File: config.mk
export PLATFORM = ihp-sg13g2
export DESIGN_NAME = l2_arbiter
export DESIGN_NICKNAME = d
export VERILOG_FILES = /design/src/rtl/l2_arb_pkg.sv /design/src/rtl/l2_arbiter.sv
export SDC_FILE = /design/constraint.sdc
export NUM_CORES = 1
export LEC_CHECK = 0
export BUFFER_PORTS_ARGS = -buffer_cell sg13g2_buf_2
export CAP_MARGIN = 10
export CORE_AREA = 18 18 454 457
export CTS_CLUSTER_SIZE = 6
export DETAILED_ROUTE_END_ITERATION = 8
export DIE_AREA = 0 0 472 475
export HOLD_SLACK_MARGIN = 0.15
export SETUP_SLACK_MARGIN = 0.5
export SYNTH_ARGS = -nofsm -noshare
export SYNTH_HDL_FRONTEND = slang
export SYNTH_SLANG_ARGS = --single-unit
File: constraint.sdc
create_clock -name clk -period 21.8 [get_ports clk]
set_input_delay 2.18 -clock clk [delete_from_list [all_inputs] [get_ports clk]]
set_output_delay 2.18 -clock clk [all_outputs]
set_load 0.005 [all_outputs]
File: src/rtl/l2_arb_pkg.sv
// ----------------------------------------------------------------------------
// l2_arb_pkg
//   Types and widths shared between the L1->L2 request arbiter and the L2
//   datapath.
//   S_ADDR      : request address width
//   S_LINE      : cache line width (equals the L2 line width)
//   S_OFFSET    : line offset bits, zeroed on the address sent to L2
//   OFFSET_MASK : mask covering the line offset bits
//   arb_state_t : arbiter FSM states
//   port_t      : requester identity (I-cache / D-cache)
//   l2_req_t    : latched copy of the winning request
// ----------------------------------------------------------------------------
package l2_arb_pkg;

    localparam int S_ADDR   = 32;
    localparam int S_LINE   = 256;
    localparam int S_OFFSET = 5;

    localparam logic [S_ADDR-1:0] OFFSET_MASK = S_ADDR'((1 << S_OFFSET) - 1);

    typedef enum logic [2:0] {
        IDLE,
        BUSY_I,
        BUSY_D,
        RESP_I,
        RESP_D
    } arb_state_t;

    typedef enum logic {
        PORT_I,
        PORT_D
    } port_t;

    typedef struct packed {
        logic              write;
        logic [S_ADDR-1:0] addr;
        logic [S_LINE-1:0] wdata;
    } l2_req_t;

endpackage

File: src/rtl/l2_arbiter.sv
// ----------------------------------------------------------------------------
// l2_arbiter
//   Round-robin arbiter between the L1 I-cache (line reads) and the L1
//   D-cache (line reads / write-backs) in front of the L2. One request is
//   served at a time; the winning request is latched and drives the L2
//   mem_* interface from flops, and the L2 response is routed back to the
//   granted requester as a one-cycle *_pmem_resp pulse.
//
//   clk, rst                : clock, asynchronous active-high reset
//   i_pmem_read/address     : I-cache request (level)
//   i_pmem_rdata/resp       : I-cache returned line / completion pulse
//   d_pmem_read/write       : D-cache request (level), write wins if both
//   d_pmem_address/wdata    : D-cache request address / write line
//   d_pmem_rdata/resp       : D-cache returned line / completion pulse
//   l2_mem_read/write       : request strobes to L2, held until l2_mem_resp
//   l2_mem_address/wdata    : latched line address (offset zeroed) / data
//   l2_mem_rdata/resp       : L2 read line / completion pulse
// ----------------------------------------------------------------------------
module l2_arbiter
    import l2_arb_pkg::*;
(
    input  logic              clk,
    input  logic              rst,

    input  logic              i_pmem_read,
    input  logic [S_ADDR-1:0] i_pmem_address,
    output logic [S_LINE-1:0] i_pmem_rdata,
    output logic              i_pmem_resp,

    input  logic              d_pmem_read,
    input  logic              d_pmem_write,
    input  logic [S_ADDR-1:0] d_pmem_address,
    input  logic [S_LINE-1:0] d_pmem_wdata,
    output logic [S_LINE-1:0] d_pmem_rdata,
    output logic              d_pmem_resp,

    output logic              l2_mem_read,
    output logic              l2_mem_write,
    output logic [S_ADDR-1:0] l2_mem_address,
    output logic [S_LINE-1:0] l2_mem_wdata,
    input  logic [S_LINE-1:0] l2_mem_rdata,
    input  logic              l2_mem_resp
);

    arb_state_t        state_q, state_d;
    port_t             last_grant_q, last_grant_d;
    l2_req_t           req_q, req_d;
    logic              l2_read_q, l2_read_d;
    logic              l2_write_q, l2_write_d;
    logic              i_resp_q, i_resp_d;
    logic              d_resp_q, d_resp_d;
    logic [S_LINE-1:0] i_rdata_q, i_rdata_d;
    logic [S_LINE-1:0] d_rdata_q, d_rdata_d;

    logic              i_req, d_req;
    logic              grant_i, grant_d;

    // Round-robin pick: a lone requester wins; on a tie the port that was
    // not granted last wins.
    always_comb begin
        i_req   = i_pmem_read;
        d_req   = d_pmem_read | d_pmem_write;
        grant_i = i_req & (~d_req | (last_grant_q == PORT_D));
        grant_d = d_req & ~grant_i;
    end

    always_comb begin
        state_d      = state_q;
        last_grant_d = last_grant_q;
        req_d        = req_q;
        l2_read_d    = l2_read_q;
        l2_write_d   = l2_write_q;
        i_resp_d     = 1'b0;
        d_resp_d     = 1'b0;
        i_rdata_d    = i_rdata_q;
        d_rdata_d    = d_rdata_q;

        case (state_q)
            IDLE: begin
                if (grant_i) begin
                    // I-side grants leave the latched wdata alone; only the
                    // D-cache supplies write data.
                    req_d.write  = 1'b0;
                    req_d.addr   = i_pmem_address;
                    l2_read_d    = 1'b1;
                    l2_write_d   = 1'b0;
                    last_grant_d = PORT_I;
                    state_d      = BUSY_I;
                end else if (grant_d) begin
                    req_d.write  = d_pmem_write;
                    req_d.addr   = d_pmem_address;
                    req_d.wdata  = d_pmem_wdata;
                    l2_read_d    = ~d_pmem_write;
                    l2_write_d   = d_pmem_write;
                    last_grant_d = PORT_D;
                    state_d      = BUSY_D;
                end
            end

            BUSY_I: begin
                if (l2_mem_resp) begin
                    l2_read_d  = 1'b0;
                    l2_write_d = 1'b0;
                    i_rdata_d  = l2_mem_rdata;
                    i_resp_d   = 1'b1;
                    state_d    = RESP_I;
                end
            end

            BUSY_D: begin
                if (l2_mem_resp) begin
                    l2_read_d  = 1'b0;
                    l2_write_d = 1'b0;
                    // A write-back leaves the D-side read line untouched.
                    if (!req_q.write) begin
                        d_rdata_d = l2_mem_rdata;
                    end
                    d_resp_d   = 1'b1;
                    state_d    = RESP_D;
                end
            end

            // The response cycle never samples requests, so a requester
            // still holding its level for one cycle is not re-granted.
            RESP_I:  state_d = IDLE;
            RESP_D:  state_d = IDLE;
            default: state_d = IDLE;
        endcase
    end

    always_ff @(posedge clk or posedge rst) begin
        if (rst) begin
            state_q      <= IDLE;
            last_grant_q <= PORT_D;
            req_q        <= '0;
            l2_read_q    <= 1'b0;
            l2_write_q   <= 1'b0;
            i_resp_q     <= 1'b0;
            d_resp_q     <= 1'b0;
            i_rdata_q    <= '0;
            d_rdata_q    <= '0;
        end else begin
            state_q      <= state_d;
            last_grant_q <= last_grant_d;
            req_q        <= req_d;
            l2_read_q    <= l2_read_d;
            l2_write_q   <= l2_write_d;
            i_resp_q     <= i_resp_d;
            d_resp_q     <= d_resp_d;
            i_rdata_q    <= i_rdata_d;
            d_rdata_q    <= d_rdata_d;
        end
    end

    assign l2_mem_read    = l2_read_q;
    assign l2_mem_write   = l2_write_q;
    assign l2_mem_address = req_q.addr & ~OFFSET_MASK;
    assign l2_mem_wdata   = req_q.wdata;
    assign i_pmem_rdata   = i_rdata_q;
    assign i_pmem_resp    = i_resp_q;
    assign d_pmem_rdata   = d_rdata_q;
    assign d_pmem_resp    = d_resp_q;

endmodule

==> results.md <==
* Avg WL per Cell at ~55 microns
* Switching Fraction at 22.4%
* Most used DFF post-synth: dfrbpq_1
* Die Y-Extent at ~480 microns
* Seq/Total Area, Yosys at 66.2%
* Hold/Removal Path Class: reg -> reg
* Setup TNS at 0 ns
* Crit path max fanout at 8
* Grt ovf at 0
* Max Cap Violations at 0
* Tapcell count at 0
* Mapped cell area at just under 60000 sq um
* Seq cells post-synth at 804
* Mean Syn Cell Area at between 20 and 30 sq um
* Endpoints failing hold at 0
* Post-DP HPWL at ~170000 microns
* Setup violations, final at 0
* Placed Cells at 3342
* Post-place instance area at 68900 sq um
* Vias per cell at slightly above 6
* Setup Buffers After CTS at 0
* 1st-iter DRT viols at around 1200
* CP endpoint kind: flop
* Clk pin slew, worst setup/hold paths at 0.02 ns
* Yosys warns at 1
* Die area at approximately 220000 sq um
* Final net count at roughly 4000
* Vias in the first global route at approximately 24000
* Flop-to-flop setup slack at about 19 ns
* Worst vdd ir at roughly 0.96 mV
* Seq pwr share at between 40% and 50%
* Final Non-Filler Cells at between 3000 and 4000
* Clock Power Share at between 20 and 30%
* CTS Root Cell: buf_16
* Final setup margin at between 15 and 20 ns
* CTS Hold Bufs at 0
* GR Util All Layers at 10.7%
* CTS Buffer Depth at 4
* Filler cell count at roughly 11000
* Status: finished with violations
* Mapped Cells at ~2100
* Synth cell types at 27
* Pwr dens at ~86 nW/um^2
* CTS H-Tree Depth at 5
* Crit path DAT at between 5 and 6 ns
* Core area at about 190000 sq um
* Io pins at 1386
* Starting Density at a little under a third
* Unrepaired setup endpoints after global routing: no
* Switching pwr at about 1.5 mW
* Failing checks: max-fanout violations
* DIE WIDTH at around 470 microns
* Peak Freq at around 210 MHz
* Antenna violations before repair at 28
* 1st-pass router iterations at 5
* Design area at between 70000 and 80000 sq um
* Setup Crit Path Kind: in -> reg
* Final period util at about 22%
* Remaining DRCs at 0
* Row count at roughly 120
* Largest area contributor in the netlist: dfrbpq_1
* Synth top area share at 66.2%
* Worst skew pair latency at ~0.4 ns
* Post-CTS sizing at 0
* Slew @ Worst Pin at slightly above 0.4 ns
* Hold Worst Slack at ~0.28 ns
* Setup WS pre-CTS at 16.63 ns
* Synth area leaders: dfrbpq_1 66%, mux2_1 23%, buf_1 3.5%, buf_16 3.5%, buf_8 0.91%
* Worst setup SP type: input pin
* CP required at around 22 ns
* Slew HR at a little over four fifths
* Routed WL at 195000 microns
* Leakage at approximately 7700 nW
* Via count at 21800
* Sink Count at around 800
* Fraction of layout cells with a size suffix above 1 at around 44%
* Buffers on Ports at roughly 1400
* Clock Skew at around 0.015 ns
* Largest net degree at the start of global routing at 17
* CTS tree: built
* Layout area overhead at 30.3%
* Pins over their fanout limit at 1
* Internal at between 5 and 6 mW
* Antenna Nets Post-Route at 0
* Minimum clock period at between 4 and 5 ns
* Fin. max-slew vios at 0
* Combinational power share at a little under a quarter
* First-pass GRT wire length at about 250000 microns
* GPL Wtd Cong at about 0.76
* Total CTS buffers at 183
-- power groups by stage --
| stage | Combinational (mW) | Sequential [mW] | Clock [mW] |
|---|---|---|---|
| CTS | 1.58 | 3.30 | 1.79 |
| detailed placement | 1.58 | 3.31 | 0 |
| global route | 1.68 | 3.36 | 1.86 |
| floorplan | 0.906 | 3.34 | 0 |
| global placement | 1.57 | 3.30 | 0 |
| finish | 1.58 | 3.31 | 1.79 |
-- kinds of logic (layout without fill, tap and decap cells) --
family,count (synthesis),count (layout),share of synthesized area [%]
DFF,804,804,66.2
other,1,14,0.0122
buffers and inverters,398,1841,8.58
and+or+nand+nor,50,50,0.726
AOI/OAI and AO/OA,63,63,1.07
muxes,768,768,23.4
-- placed cells by master, fill, tap and decap left out --
| master | n |
|---|---|
| a21o_1 | 2 |
| a21oi_1 | 1 |
| a21oi_2 | 1 |
| a221oi_1 | 1 |
| a22oi_1 | 27 |
| and2_1 | 1 |
| antennanp | 9 |
| buf_1 | 276 |
| buf_16 | 189 |
| buf_2 | 1370 |
| dfrbpq_1 | 804 |
| inv_1 | 6 |
| mux2_1 | 768 |
| nand2_1 | 31 |
| nand2_2 | 1 |
| nand2b_1 | 4 |
| nand2b_2 | 1 |
| nand3b_1 | 1 |
| nor2_1 | 2 |
| nor2b_2 | 1 |
| nor3_1 | 2 |
| nor3_2 | 3 |
| nor4_1 | 1 |
| o21ai_1 | 31 |
| or2_1 | 2 |
| tielo | 5 |
-- critical path, stage by stage --
cell	delay [ns]
buf_2	0.07
or2_1	0.16
a21oi_2	0.21
or2_1	0.31
buf_1	0.26
buf_1	0.28
buf_1	0.21
buf_1	0.25
buf_1	0.20
buf_1	0.22
buf_1	0.21
buf_1	0.25
mux2_1	0.21
-- synthesized netlist by cell type, types with 2 or more instances --
library cell	number
a21o_1	2
a22oi_1	27
buf_1	291
buf_16	46
buf_2	24
buf_4	8
buf_8	23
dfrbpq_1	804
inv_1	6
mux2_1	768
nand2_1	31
nand2b_1	4
nor2_1	2
nor3_1	2
nor3_2	3
o21ai_1	31
or2_1	2
-- metal layers --
layer / part of all wire (%) / wire, microns / GRT usage, %
Metal5: 0.20 / 380 / 0.0497
Metal4: 2.6 / 4980 / 0.498
Metal3: 47 / 91500 / 18.3
Metal2: 50 / 97700 / 24.7
-- final timing paths --
check	from	cells past startpoint	to
hold / removal	l2_mem_address[22]	2	l2_mem_address[22]
setup / recovery	d_pmem_write	13	l2_mem_wdata[193]
hold reg to reg	l2_mem_address[22]	2	l2_mem_address[22]
max in group asynchronous	rst	12	l2_mem_wdata[3]
min in group asynchronous	rst	2	d_pmem_rdata[179]
setup reg to reg	last_grant_q	11	l2_mem_wdata[193]
-- stage by stage --
stage / power (mW) / util [%]
floorplan: 4.25 / -
global placement: 4.87 / 36.4
detailed placement: 4.88 / 36.4
CTS: 6.68 / 40.9
global route: 6.89 / 41.0
finish: 6.68 / 41.0
-- area by class of cell --
cell class              instances  area, sq um  area share, %
diodes                          9         49.0         0.0632
flip-flops and latches        804        39400           50.8
repair buffers               1646        14400           18.6
inverters                       6         32.7         0.0421
multi-input cells             881        15000           19.4
clock buffers                 189         8570           11.1
tie cells                       5         36.3         0.0468
-- state kept, by name, indices dropped and copies added (netlist names) --
signal,flops
d_pmem_rdata,256
i_pmem_rdata,256
l2_mem_wdata,256
l2_mem_address,27
state_q,3
d_pmem_resp,1
i_pmem_resp,1
l2_mem_read,1
l2_mem_write,1
last_grant_q,1
req_q,1
(Power assumes the default switching activity.)
